<file path="src/rtl/mc_ctrl_if.sv">
// Control/status bundle between the multi-cycle MIPS controller and its datapath.
// The master side is the controller; the slave side is the datapath.
interface mc_ctrl_if #(
  parameter int CNT_W = 32
);
  // Datapath -> controller
  logic [5:0]       OpCode;
  logic [5:0]       funct;
  logic             Zero;
  logic             dm_rdy;

  // Controller -> datapath
  logic             PCWr;
  logic [2:0]       PcSel;
  logic             IRWr;
  logic             RegW;
  logic             RegDst;
  logic             Mem2R;
  logic             MemW;
  logic             Alusrc;
  logic             shift;
  logic [1:0]       ExtOp;
  logic [4:0]       Aluctrl;
  logic [3:0]       state;
  logic             ill_op;
  logic [CNT_W-1:0] ret_cnt;

  modport master (
    input  OpCode, funct, Zero, dm_rdy,
    output PCWr, PcSel, IRWr, RegW, RegDst, Mem2R, MemW, Alusrc, shift,
           ExtOp, Aluctrl, state, ill_op, ret_cnt
  );

  modport slave (
    output OpCode, funct, Zero, dm_rdy,
    input  PCWr, PcSel, IRWr, RegW, RegDst, Mem2R, MemW, Alusrc, shift,
           ExtOp, Aluctrl, state, ill_op, ret_cnt
  );
endinterface

</file>
<file path="src/rtl/mc_ctrl.sv">
// Multi-cycle MIPS control FSM: sequences IF/ID/EX/MEM/WB, drives every datapath
// enable and select, counts retired instructions and flags illegal opcodes.
module mc_ctrl #(
  parameter int CNT_W       = 32,
  parameter bit MEM_WAIT_EN = 1'b1
) (
  input logic       clk,
  input logic       rst,
  mc_ctrl_if.master bus
);

  typedef enum logic [3:0] {
    S_IF   = 4'd0,
    S_ID   = 4'd1,
    S_EXE  = 4'd2,
    S_MADR = 4'd3,
    S_MRD  = 4'd4,
    S_MWR  = 4'd5,
    S_WB   = 4'd6,
    S_BR   = 4'd7,
    S_JMP  = 4'd8
  } state_e;

  typedef enum logic [4:0] {
    ALU_ADD = 5'd0,
    ALU_SUB = 5'd1,
    ALU_AND = 5'd2,
    ALU_OR  = 5'd3,
    ALU_SLT = 5'd4,
    ALU_SLL = 5'd5,
    ALU_SRL = 5'd6,
    ALU_LUI = 5'd7
  } alu_op_e;

  localparam logic [5:0] OP_RTYPE = 6'b000000;
  localparam logic [5:0] OP_ORI   = 6'b001101;
  localparam logic [5:0] OP_ADDIU = 6'b001001;
  localparam logic [5:0] OP_LUI   = 6'b001111;
  localparam logic [5:0] OP_LW    = 6'b100011;
  localparam logic [5:0] OP_SW    = 6'b101011;
  localparam logic [5:0] OP_BEQ   = 6'b000100;
  localparam logic [5:0] OP_BNE   = 6'b000101;
  localparam logic [5:0] OP_J     = 6'b000010;

  localparam logic [5:0] FN_ADDU = 6'b100001;
  localparam logic [5:0] FN_SUBU = 6'b100011;
  localparam logic [5:0] FN_AND  = 6'b100100;
  localparam logic [5:0] FN_OR   = 6'b100101;
  localparam logic [5:0] FN_SLT  = 6'b101010;
  localparam logic [5:0] FN_SLL  = 6'b000000;
  localparam logic [5:0] FN_SRL  = 6'b000010;

  localparam logic [2:0] PC_SEQ = 3'd0;
  localparam logic [2:0] PC_BR  = 3'd1;
  localparam logic [2:0] PC_JMP = 3'd4;

  localparam logic [1:0] EXT_ZERO = 2'd0;
  localparam logic [1:0] EXT_SIGN = 2'd1;
  localparam logic [1:0] EXT_HI16 = 2'd2;

  state_e           state_q, state_d;
  logic [CNT_W-1:0] ret_cnt_q, ret_cnt_d;

  // Opcode decode; IR holds OpCode/funct stable outside IF, so every state decodes live.
  logic op_rtype, op_ori, op_addiu, op_lui, op_lw, op_sw, op_beq, op_bne, op_j;
  logic funct_ok, is_alu;

  assign op_rtype = (bus.OpCode == OP_RTYPE);
  assign op_ori   = (bus.OpCode == OP_ORI);
  assign op_addiu = (bus.OpCode == OP_ADDIU);
  assign op_lui   = (bus.OpCode == OP_LUI);
  assign op_lw    = (bus.OpCode == OP_LW);
  assign op_sw    = (bus.OpCode == OP_SW);
  assign op_beq   = (bus.OpCode == OP_BEQ);
  assign op_bne   = (bus.OpCode == OP_BNE);
  assign op_j     = (bus.OpCode == OP_J);

  // ALU-class datapath selects shared by EXE and the WB that follows it.
  alu_op_e    exe_alu;
  logic       exe_src;
  logic [1:0] exe_ext;
  logic       exe_shift;

  // NOTE: every signal driven here gets a default first so no path leaves it
  // unassigned, which would otherwise infer a latch.
  always_comb begin
    exe_alu   = ALU_ADD;
    exe_src   = 1'b0;
    exe_ext   = EXT_ZERO;
    exe_shift = 1'b0;
    funct_ok  = 1'b0;
    if (op_rtype) begin
      funct_ok = 1'b1;
      unique case (bus.funct)
        FN_ADDU: exe_alu = ALU_ADD;
        FN_SUBU: exe_alu = ALU_SUB;
        FN_AND:  exe_alu = ALU_AND;
        FN_OR:   exe_alu = ALU_OR;
        FN_SLT:  exe_alu = ALU_SLT;
        FN_SLL: begin
          exe_alu   = ALU_SLL;
          exe_shift = 1'b1;
        end
        FN_SRL: begin
          exe_alu   = ALU_SRL;
          exe_shift = 1'b1;
        end
        default: funct_ok = 1'b0;
      endcase
    end else if (op_ori) begin
      exe_alu = ALU_OR;
      exe_src = 1'b1;
      exe_ext = EXT_ZERO;
    end else if (op_addiu) begin
      exe_alu = ALU_ADD;
      exe_src = 1'b1;
      exe_ext = EXT_SIGN;
    end else if (op_lui) begin
      exe_alu = ALU_LUI;
      exe_src = 1'b1;
      exe_ext = EXT_HI16;
    end
  end

  assign is_alu = (op_rtype && funct_ok) || op_ori || op_addiu || op_lui;

  // With waiting disabled, memory states always complete in a single cycle.
  logic mem_done;
  assign mem_done = (MEM_WAIT_EN == 1'b0) || bus.dm_rdy;

  logic       pc_wr, ir_wr, reg_w, mem_w, ill;
  logic [2:0] pc_sel;
  logic       reg_dst, mem2r, alu_src, alu_shift;
  logic [1:0] ext_op;
  alu_op_e    alu_ctrl;
  logic       retire;

  always_comb begin
    state_d   = S_IF;
    pc_wr     = 1'b0;
    pc_sel    = PC_SEQ;
    ir_wr     = 1'b0;
    reg_w     = 1'b0;
    reg_dst   = 1'b0;
    mem2r     = 1'b0;
    mem_w     = 1'b0;
    alu_src   = 1'b0;
    alu_shift = 1'b0;
    ext_op    = EXT_ZERO;
    alu_ctrl  = ALU_ADD;
    ill       = 1'b0;
    retire    = 1'b0;

    case (state_q)
      S_IF: begin
        ir_wr   = 1'b1;
        pc_wr   = 1'b1;
        state_d = S_ID;
      end
      S_ID: begin
        if (is_alu)               state_d = S_EXE;
        else if (op_lw || op_sw)  state_d = S_MADR;
        else if (op_beq || op_bne) state_d = S_BR;
        else if (op_j)            state_d = S_JMP;
        else begin
          ill     = 1'b1;
          state_d = S_IF;
        end
      end
      S_EXE: begin
        alu_ctrl  = exe_alu;
        alu_src   = exe_src;
        ext_op    = exe_ext;
        alu_shift = exe_shift;
        state_d   = S_WB;
      end
      S_MADR: begin
        alu_ctrl = ALU_ADD;
        alu_src  = 1'b1;
        ext_op   = EXT_SIGN;
        state_d  = op_lw ? S_MRD : S_MWR;
      end
      S_MRD: begin
        alu_ctrl = ALU_ADD;
        alu_src  = 1'b1;
        ext_op   = EXT_SIGN;
        state_d  = mem_done ? S_WB : S_MRD;
      end
      S_MWR: begin
        alu_ctrl = ALU_ADD;
        alu_src  = 1'b1;
        ext_op   = EXT_SIGN;
        mem_w    = 1'b1;
        if (mem_done) begin
          retire  = 1'b1;
          state_d = S_IF;
        end else begin
          state_d = S_MWR;
        end
      end
      S_WB: begin
        reg_w   = 1'b1;
        reg_dst = op_rtype;
        mem2r   = op_lw;
        if (op_lw) begin
          alu_ctrl = ALU_ADD;
          alu_src  = 1'b1;
          ext_op   = EXT_SIGN;
        end else begin
          alu_ctrl  = exe_alu;
          alu_src   = exe_src;
          ext_op    = exe_ext;
          alu_shift = exe_shift;
        end
        retire  = 1'b1;
        state_d = S_IF;
      end
      S_BR: begin
        alu_ctrl = ALU_SUB;
        alu_src  = 1'b0;
        pc_sel   = PC_BR;
        pc_wr    = (op_beq && bus.Zero) || (op_bne && !bus.Zero);
        retire   = 1'b1;
        state_d  = S_IF;
      end
      S_JMP: begin
        pc_wr   = 1'b1;
        pc_sel  = PC_JMP;
        retire  = 1'b1;
        state_d = S_IF;
      end
      default: state_d = S_IF;
    endcase
  end

  assign ret_cnt_d = retire ? ret_cnt_q + 1'b1 : ret_cnt_q;

  // NOTE: sequential state uses non-blocking assignments so every register
  // samples pre-edge values regardless of process ordering.
  always_ff @(posedge clk or negedge rst) begin
    if (!rst) begin
      state_q   <= S_IF;
      ret_cnt_q <= '0;
    end else begin
      state_q   <= state_d;
      ret_cnt_q <= ret_cnt_d;
    end
  end

  // Enables are masked by reset so they fall the instant rst drops, even though
  // the reset state itself (IF) would otherwise assert PCWr/IRWr.
  assign bus.PCWr    = pc_wr && rst;
  assign bus.IRWr    = ir_wr && rst;
  assign bus.RegW    = reg_w && rst;
  assign bus.MemW    = mem_w && rst;
  assign bus.ill_op  = ill && rst;
  assign bus.PcSel   = rst ? pc_sel    : PC_SEQ;
  assign bus.RegDst  = rst ? reg_dst   : 1'b0;
  assign bus.Mem2R   = rst ? mem2r     : 1'b0;
  assign bus.Alusrc  = rst ? alu_src   : 1'b0;
  assign bus.shift   = rst ? alu_shift : 1'b0;
  assign bus.ExtOp   = rst ? ext_op    : EXT_ZERO;
  assign bus.Aluctrl = rst ? alu_ctrl  : ALU_ADD;
  assign bus.state   = state_q;
  assign bus.ret_cnt = ret_cnt_q;

endmodule
</file>
<file path="src/flat_wrapper.sv">
// flat-port wrapper written by rule: the top's interface ports become plain ports
module mc_ctrl_flat 
#(
  parameter int CNT_W       = 32,
  parameter bit MEM_WAIT_EN = 1'b1
)
  (clk, rst, bus_OpCode, bus_funct, bus_Zero, bus_dm_rdy, bus_PCWr, bus_PcSel, bus_IRWr, bus_RegW, bus_RegDst, bus_Mem2R, bus_MemW, bus_Alusrc, bus_shift, bus_ExtOp, bus_Aluctrl, bus_state, bus_ill_op, bus_ret_cnt);
  mc_ctrl_if #(.CNT_W(CNT_W)) bus_i ();
  input logic clk;
  input logic rst;
  input wire logic [$bits(bus_i.OpCode)-1:0] bus_OpCode;
  input wire logic [$bits(bus_i.funct)-1:0] bus_funct;
  input wire logic [$bits(bus_i.Zero)-1:0] bus_Zero;
  input wire logic [$bits(bus_i.dm_rdy)-1:0] bus_dm_rdy;
  output wire logic [$bits(bus_i.PCWr)-1:0] bus_PCWr;
  output wire logic [$bits(bus_i.PcSel)-1:0] bus_PcSel;
  output wire logic [$bits(bus_i.IRWr)-1:0] bus_IRWr;
  output wire logic [$bits(bus_i.RegW)-1:0] bus_RegW;
  output wire logic [$bits(bus_i.RegDst)-1:0] bus_RegDst;
  output wire logic [$bits(bus_i.Mem2R)-1:0] bus_Mem2R;
  output wire logic [$bits(bus_i.MemW)-1:0] bus_MemW;
  output wire logic [$bits(bus_i.Alusrc)-1:0] bus_Alusrc;
  output wire logic [$bits(bus_i.shift)-1:0] bus_shift;
  output wire logic [$bits(bus_i.ExtOp)-1:0] bus_ExtOp;
  output wire logic [$bits(bus_i.Aluctrl)-1:0] bus_Aluctrl;
  output wire logic [$bits(bus_i.state)-1:0] bus_state;
  output wire logic [$bits(bus_i.ill_op)-1:0] bus_ill_op;
  output wire logic [$bits(bus_i.ret_cnt)-1:0] bus_ret_cnt;
  assign bus_i.OpCode = bus_OpCode;
  assign bus_i.funct = bus_funct;
  assign bus_i.Zero = bus_Zero;
  assign bus_i.dm_rdy = bus_dm_rdy;
  assign bus_PCWr = bus_i.PCWr;
  assign bus_PcSel = bus_i.PcSel;
  assign bus_IRWr = bus_i.IRWr;
  assign bus_RegW = bus_i.RegW;
  assign bus_RegDst = bus_i.RegDst;
  assign bus_Mem2R = bus_i.Mem2R;
  assign bus_MemW = bus_i.MemW;
  assign bus_Alusrc = bus_i.Alusrc;
  assign bus_shift = bus_i.shift;
  assign bus_ExtOp = bus_i.ExtOp;
  assign bus_Aluctrl = bus_i.Aluctrl;
  assign bus_state = bus_i.state;
  assign bus_ill_op = bus_i.ill_op;
  assign bus_ret_cnt = bus_i.ret_cnt;
  mc_ctrl #(.CNT_W(CNT_W), .MEM_WAIT_EN(MEM_WAIT_EN)) u_core (.clk(clk), .rst(rst), .bus(bus_i));
endmodule
</file>
<file path="config.mk">
export PLATFORM = ihp-sg13g2
export DESIGN_NAME = mc_ctrl_flat
export DESIGN_NICKNAME = d
export VERILOG_FILES = /design/src/rtl/mc_ctrl_if.sv /design/src/rtl/mc_ctrl.sv /design/src/flat_wrapper.sv
export SDC_FILE = /design/constraint.sdc
export NUM_CORES = 1
export LEC_CHECK = 0
export BUFFER_PORTS_ARGS = -buffer_cell sg13g2_buf_2
export CAP_MARGIN = 15
export CORE_UTILIZATION = 40
export DETAILED_ROUTE_END_ITERATION = 8
export HOLD_SLACK_MARGIN = 0.03
export SLEW_MARGIN = 20
export SYNTH_ARGS = -nofsm -noshare
export SYNTH_HDL_FRONTEND = slang
export SYNTH_SLANG_ARGS = --single-unit
</file>
<file path="constraint.sdc">
create_clock -name clk -period 1.9 [get_ports clk]
set_input_delay 0.285 -clock clk [delete_from_list [all_inputs] [get_ports clk]]
set_output_delay 0.285 -clock clk [all_outputs]
set_load 0.05 [all_outputs]
</file>
# Word-level counts from Yosys, hierarchy flattened
# Cells that the tools add are included.
# classes
add_sub_neg	1
eq_ne	22
n_mux	54
reduce_logical	23
# op_table
operator	n
6-bit == test, second input constant	7
32-bit by 1-bit adder with 32-bit output, second input constant	1
1-bit 2-to-1 mux	26
5-bit 2-to-1 mux	5
4-bit case mux with 6 select lines	1
6-bit by 4-bit == test with 1-bit output, second input constant	3
3-bit case mux with 6 select lines	1
4-bit by 3-bit == test with 1-bit output, second input constant	4
4-bit 2-to-1 mux	4
5-bit case mux with 3 select lines	1
2-bit 2-to-1 mux	7
6-bit by 2-bit == test with 1-bit output, second input constant	2
6-bit by 3-bit == test with 1-bit output, second input constant	2
6-bit logical NOT	2
3-bit 2-to-1 mux	3
4-bit by 2-bit == test with 1-bit output, second input constant	2
1-bit logical AND	8
7-bit OR reduction	1
1-bit logical OR	6
1-bit case mux with 2 select lines	3
2-bit case mux with 3 select lines	1
3-bit case mux with 2 select lines	1
3-bit OR reduction	2
4-bit by 1-bit == test with 1-bit output, second input constant	1
5 further kinds	6
# totals
ff_bits	36
input_bits	16
output_inout_bits	55
word_cells	102

# Longest topological paths before layout
# Gate-level depths: netlist of run 1.
# logic_depth
ltp_word	11
ltp_mapped	7
depth_no_buf	5

# Least setup slack after synthesis of run 1
# No wires, ideal clock.
# synth_path
kind	register -> output
start	register u_core.state_q[0] (netlist: u_core.bus.state[0])
end	output port bus_Alusrc
t_arrival_ns	1.409
setup_slack_ns	0.206
path_stages_with_launch	7
path_cell_list	dfrbpq_1 buf_1 nand2_1 o21ai_1 a221oi_1 nor2b_1 nand2b_1
# synth_between
elab_chain_cells	4
word_cells_on_any_way	8
# synth_lines
item	line_no	text
start, declared	mc_ctrl.sv:61	state_e state_q, state_d;
start signal, assigned	mc_ctrl.sv:245	state_q <= state_d;
4-bit by 2-bit == test with 1-bit output or 4-bit by 3-bit == test with 1-bit output (tied branches)	mc_ctrl.sv:154	case (state_q)
3-bit OR reduction (no source line)	-	
1-bit case mux with 3 select lines *	mc_ctrl.sv:154	
1-bit 2-to-1 mux *	mc_ctrl.sv:260	assign bus.Alusrc = rst ? alu_src : 1'b0;
end, declared	flat_wrapper.sv:22	output wire logic [$bits(bus_i.Alusrc)-1:0] bus_Alusrc;
# Mark *: on every way between the ends. The rest lies on a longest branch, timed or not.

# Final worst setup path of run 1
# layout_path
start	register u_core.state_q[1] (netlist: u_core.bus.state[1])
end	output port bus_Aluctrl[1]
# layout_between
elab_chain_cells	3
word_cells_on_any_way	5
# layout_lines
item	line_no	text
4-bit by 3-bit == test with 1-bit output or 4-bit by 2-bit == test with 1-bit output (tied branches)	mc_ctrl.sv:154	
5-bit case mux with 3 select lines *	mc_ctrl.sv:154	
5-bit 2-to-1 mux *	mc_ctrl.sv:263	assign bus.Aluctrl = rst ? alu_ctrl : ALU_ADD;
end, declared	flat_wrapper.sv:25	output wire logic [$bits(bus_i.Aluctrl)-1:0] bus_Aluctrl;
# Marked as above.

==> flow_summary.toml, run 1 <==
[timing]
worst_pin_slew_ns = 0.413
rsz0062_at_grt = "false"
fanout_violations = 0
max_freq_mhz = 619
timing.final.crit_share = 0.850
finalSetupViolations = 0
maxSlewViolCount = 0
hold_viol_final = 0
final.setup_skew_ns = 0.00668
relSlewSlack = 0.835
tns_ns = 0
post-route-min-period_ns = 1.61

[setup_path]
crit_chain = "nor2b_1 > nand2_1 > or4_1 > o21ai_1 > buf_2"
crit_end = "bus_Aluctrl[1]"
crit_path_end_kind = "primary output"
r2r_end = "u_core.bus.ret_cnt[31]$_DFFE_PN0P_"
start_kind = "flip-flop"
cp_max_fo = 5
slowest_delay_ns = 0.24
worstSetupPathType = "reg2out"
crit_arrival_ns = 1.33
cp-startpoint = "u_core.bus.state[1]$_DFF_PN0_"
r2r_cells = 7
reg2reg_from = "u_core.bus.state[2]$_DFF_PN0_"
slowest_stage = "or4_1"
required_ns = 1.62
r2r_setup_slack_ns = 0.35

[hold_path]
min_from = "u_core.bus.ret_cnt[31]$_DFFE_PN0P_"
hold_class = "reg2reg"

[run]
maxCapViolations = 0

[placed_design]
place.gp.congestion = 0.510
dp_hpwl_um = 6240
portBuffers = 67

[final_layout]
areaGrowthSynthToFinish_pct = 19.6
nets = 331
final_util = 0.497
layout-drive-gt1-share = 0.252
n_antenna_cell = 0

[yosys]
ys.flop_type = "dfrbpq_1"
yosys_warnings = 1
postSynthAreaPerCell_um2 = 16.6
synth_area_mm2 = 0.00381
yosysUniqueCellTypes = 32
synth-seq-cells = 36
synth_cells = 230
yosysSeqAreaShare = 0.463

[route]
viasPerCell = 5.74
drtAntennaViolNets = 0
vias = 1821
totalWireLength_um = 7780
drt_first_pass_iters = 4
drc_errors = 0
wire_per_inst_um = 24.5
first_iter_violations = 132

[global_route]
antenna_found_initial = 0
grt_max_degree = 9
grt_pass1_vias = 1892
track_usage = 0.0623
grt_pass1_wl_um = 12200
grt_overflow = 0

[outcome]
status = "finished, final reports clean"

[cts]
path_clk_slew_ns = 0.04
numClockSinks = 36
clockBufferDepth = 2
cts-resized-gates = 0
root_buffer = "buf_4"
cts_setup_buffers = 0
numCtsBuffers = 9
cts_hold_buf = 0
clk_latency_ns = 0.23
htree_levels = 3
cts_tree = "done"

[power]
p_per_area_mw_per_mm2 = 473
ir_worst_vdd_mv = 2.51
leakage_nw = 306

[floorplanning]
ioPinCount = 71
die_h_um = 133
coreArea_mm2 = 0.00916
rows = 25
start_util = 0.415
die_w_um = 133
nWellTaps = 0
fp.dieArea_mm2 = 0.0176
==> metrics by stage <==
stage	setup WS [ns]	power [mW]	hold slack [ns]	std cells	cell area, um2
finish	0.285	2.15	0.280	317	4550
global route	0.145	2.24	0.302	317	4550
CTS	0.273	2.16	0.287	317	4550
detailed placement	0.356	1.81	0.276	304	4400
global placement	0.406	1.81	0.274	304	4400
floorplan	0.206	1.68	0.381	232	3820
==> worst min path at each step <==
| stage | cells past startpoint | endpoint | slack [ns] |
|---|---|---|---|
| global route | 1 | u_core.bus.ret_cnt[6]$_DFFE_PN0P_ | 0.30 |
| CTS | 1 | u_core.bus.ret_cnt[31]$_DFFE_PN0P_ | 0.29 |
| finish | 1 | u_core.bus.ret_cnt[31]$_DFFE_PN0P_ | 0.28 |
| detailed placement | 1 | u_core.bus.ret_cnt[31]$_DFFE_PN0P_ | 0.28 |
| global placement | 1 | u_core.bus.ret_cnt[31]$_DFFE_PN0P_ | 0.27 |
| floorplan | 0 | u_core.bus.ret_cnt[0]$_DFFE_PN0P_ | 0.38 |
==> per-layer routing <==
layer | track usage | routed length, um | share of wire
Metal5 | 0 | 0 | 0
Metal4 | 0 | 70 | 0.0090
Metal3 | 0.0949 | 3280 | 0.42
Metal2 | 0.163 | 4430 | 0.57
==> worst max-delay path, delay by kind of cell, from the launching register on <==
kind            cells  cell delay, ns
compound gates      1            0.11
simple gates        3            0.60
flops               1            0.23
buf+inv             1            0.17
==> power by group <==
group          switching (mW)  internal (mW)
Combinational           0.410          0.189
Clock                   0.174          0.180
Sequential             0.0652           1.13
==> registers in the layout, summed over array words and instances (netlist names) <==
signal,count
u_core.bus.ret_cnt,32
u_core.bus.state,4
==> logic make-up after synthesis <==
group | after synthesis | share of synthesized area
multiplexers | 1 | 0.00477
AO/OA/AOI/OAI | 24 | 0.0643
flip-flops | 36 | 0.463
other | 1 | 0.00191
XOR/XNOR | 34 | 0.130
AND/OR/NAND/NOR | 115 | 0.288
buffers and inverters | 19 | 0.0481
==> cell usage after synthesis (7+ instances only) <==
library cell / instances / area (um2)
a22oi_1: 7 / 75.9
nand4_1: 8 / 87.1
nand3_1: 19 / 172
o21ai_1: 11 / 99.8
nor2_1: 16 / 116
nand2_1: 20 / 145
and2_1: 7 / 63.5
inv_1: 10 / 54.4
nor2b_1: 10 / 90.7
dfrbpq_1: 36 / 1760
xnor2_1: 25 / 363
xor2_1: 9 / 131
nor3_1: 8 / 72.6
==> layout make-up <==
class	instances	area [um2]
Clock buffer	9	131
Clock inverter	4	21.8
Fill cell	556	4610
Inverter	10	54.4
Multi-Input combinational cell	174	1850
Sequential cell	36	1760
Tie cell	3	21.8
Timing Repair Buffer	81	709
==> cell usage in the layout, fill, tap and decap left out, drive strengths merged <==
cell type,synthesis,routed
a21o,1,1
a21oi,3,3
a221oi,2,2
a22oi,7,7
and2,7,7
and3,3,3
and4,6,6
buf,9,90
dfrbpq,36,36
inv,10,14
mux2,1,1
nand2,20,20
nand2b,5,5
nand3,19,19
nand3b,2,2
nand4,8,8
nor2,16,16
nor2b,11,11
nor3,9,9
nor4,8,8
o21ai,11,11
or4,1,1
tielo,1,3
xnor2,25,25
xor2,9,9
Note: power is estimated with default switching activity, not from simulation.
==> inputs of run 2 (changes only) <==
==> constraint.sdc (replaced) <==
create_clock -name clk -period 1.6 [get_ports clk]
set_input_delay 0.24 -clock clk [delete_from_list [all_inputs] [get_ports clk]]
set_output_delay 0.24 -clock clk [all_outputs]
set_load 0.05 [all_outputs]
==> flow_summary.toml, run 2 (same netlist as run 1, synthesis figures left out) <==
[outcome]
status = "finished, final reports clean"

[timing]
final.setup_skew_ns = 0.00590
hold_slack_ns = 0.263
max_freq_mhz = 680
fanout_violations = 0
hold_viol_final = 0
post-route-min-period_ns = 1.47
timing.final.crit_share = 0.919
finalSetupViolations = 0
maxSlewViolCount = 0
relSlewSlack = 0.864
worst_pin_slew_ns = 0.340

[floorplanning]
nWellTaps = 0
fp.dieArea_mm2 = 0.0176
rows = 25
die_h_um = 133
die_w_um = 133
coreArea_mm2 = 0.00916
start_util = 0.415
ioPinCount = 71

[power]
leakage_nw = 305
ir_worst_vdd_mv = 6.64
power_mw = 2.62
p_per_area_mw_per_mm2 = 565

[setup_path]
required_ns = 1.36
crit_path_end_kind = "primary output"
r2r_setup_slack_ns = 0.21
reg2reg_from = "u_core.bus.state[2]$_DFF_PN0_"
crit_arrival_ns = 1.23
cp_max_fo = 6
worstSetupPathType = "reg2out"
r2r_end = "u_core.bus.ret_cnt[12]$_DFFE_PN0P_"
r2r_cells = 6
start_kind = "flip-flop"

[route]
wire_per_inst_um = 24.9
totalWireLength_um = 8050
wl_metal2_um = 4500
drt_first_pass_iters = 4
viasPerCell = 5.76
wl_metal4_um = 69
vias = 1867
routed-wl-metal3_um = 3480
drtAntennaViolNets = 0
first_iter_violations = 106
drc_errors = 0

[final_layout]
layout-drive-gt1-share = 0.265
nets = 335
final_util = 0.506
areaGrowthSynthToFinish_pct = 21.7
largest_reg_flops = 32
final_cell_area_mm2 = 0.00463
stdcell_count = 324
n_antenna_cell = 0
final_cell_mix = "buf_2 (67), dfrbpq_1 (35), xnor2_1 (25)"
final_common_cell = "buf_2"

[global_route]
grt_pass1_wl_um = 12500
antenna_found_initial = 0
grt_pass1_vias = 1963
grt_overflow = 0
track_usage = 0.0648
grt_max_degree = 9

[hold_path]
min_from = "bus_OpCode[1]"
hold_class = "in2reg"
holdPathStages = 3
whs_endpoint = "u_core.bus.state[3]$_DFF_PN0_"

[placed_design]
portBuffers = 67
placed_cells = 308
dp_hpwl_um = 6470
place.gp.congestion = 0.532
post_dp_cell_area_mm2 = 0.00444

[run]
maxCapViolations = 0

[cts]
cts_tree = "done"
clockBufferDepth = 2
htree_levels = 3
numClockSinks = 36
path_clk_slew_ns = 0.04
numCtsBuffers = 9
clk_latency_ns = 0.23
cts_setup_buffers = 0
root_buffer = "buf_4"
cts_hold_buf = 0
-- run 2: cell count changes in the layout (fill, tap and decap cells not counted) --
cell      delta
nor2b_2      +3
buf_4        +2
nor2b_1      -3
buf_1        +5
dfrbpq_1     -1
dfrbpq_2     +1
-- run 2: critical path: stages (launching register included) --
cell and delay (ns):
dfrbpq_2 0.22, nor2b_2 0.16, nand2_1 0.13, or4_1 0.24
o21ai_1 0.10, buf_2 0.16
-- run 2: area by class of cell --
type                            count  area, um2
Fill cell                         545       4530
Multi-Input combinational cell    174       1860
Sequential cell                    36       1770
Timing Repair Buffer               85        753
Clock buffer                       12        152
Inverter                           10       54.4
Clock inverter                      4       21.8
Tie cell                            3       21.8
-- run 2: routing by layer --
metal / share of wire / track usage
Metal5: 0 / 0
Metal3: 0.43 / 0.102
Metal4: 0.0086 / 0
Metal2: 0.56 / 0.165
-- run 2: stage by stage --
stage                     setup TNS [ns]  worst slack [ns]
after global placement                 0             0.156
after detailed placement               0             0.178
after floorplan                        0            0.0449
final                                  0             0.129
after CTS                              0            0.0263
after global routing            -0.00211          -0.00211
-- run 2: worst max-delay path by stage --
stage / endpoint / cells past startpoint / slack, ns / from
4_1_cts: bus_Alusrc / 8 / 0.03 / u_core.bus.state[0]$_DFF_PN0_
5_1_grt: bus_Alusrc / 8 / -0.002 / u_core.bus.state[0]$_DFF_PN0_
3_5_place_dp: bus_Aluctrl[1] / 6 / 0.18 / bus_OpCode[1]
3_3_place_gp: bus_Aluctrl[1] / 6 / 0.16 / bus_OpCode[1]
6_report: bus_Aluctrl[1] / 5 / 0.13 / u_core.bus.state[1]$_DFF_PN0_
2_1_floorplan: bus_Aluctrl[1] / 5 / 0.04 / u_core.bus.state[3]$_DFF_PN0_
-- run 2: repair_timing --
item / 4_1_cts / 5_1_grt
gates resized for setup: 0 / 6
setup endpoints to repair: 0 / 4
hold endpoints to repair: 0 / 0
-- run 2: power by group --
group	total, mW	switching, mW	internal, mW
Clock	0.455	0.221	0.234
Sequential	1.43	0.0794	1.35
Combinational	0.736	0.494	0.243
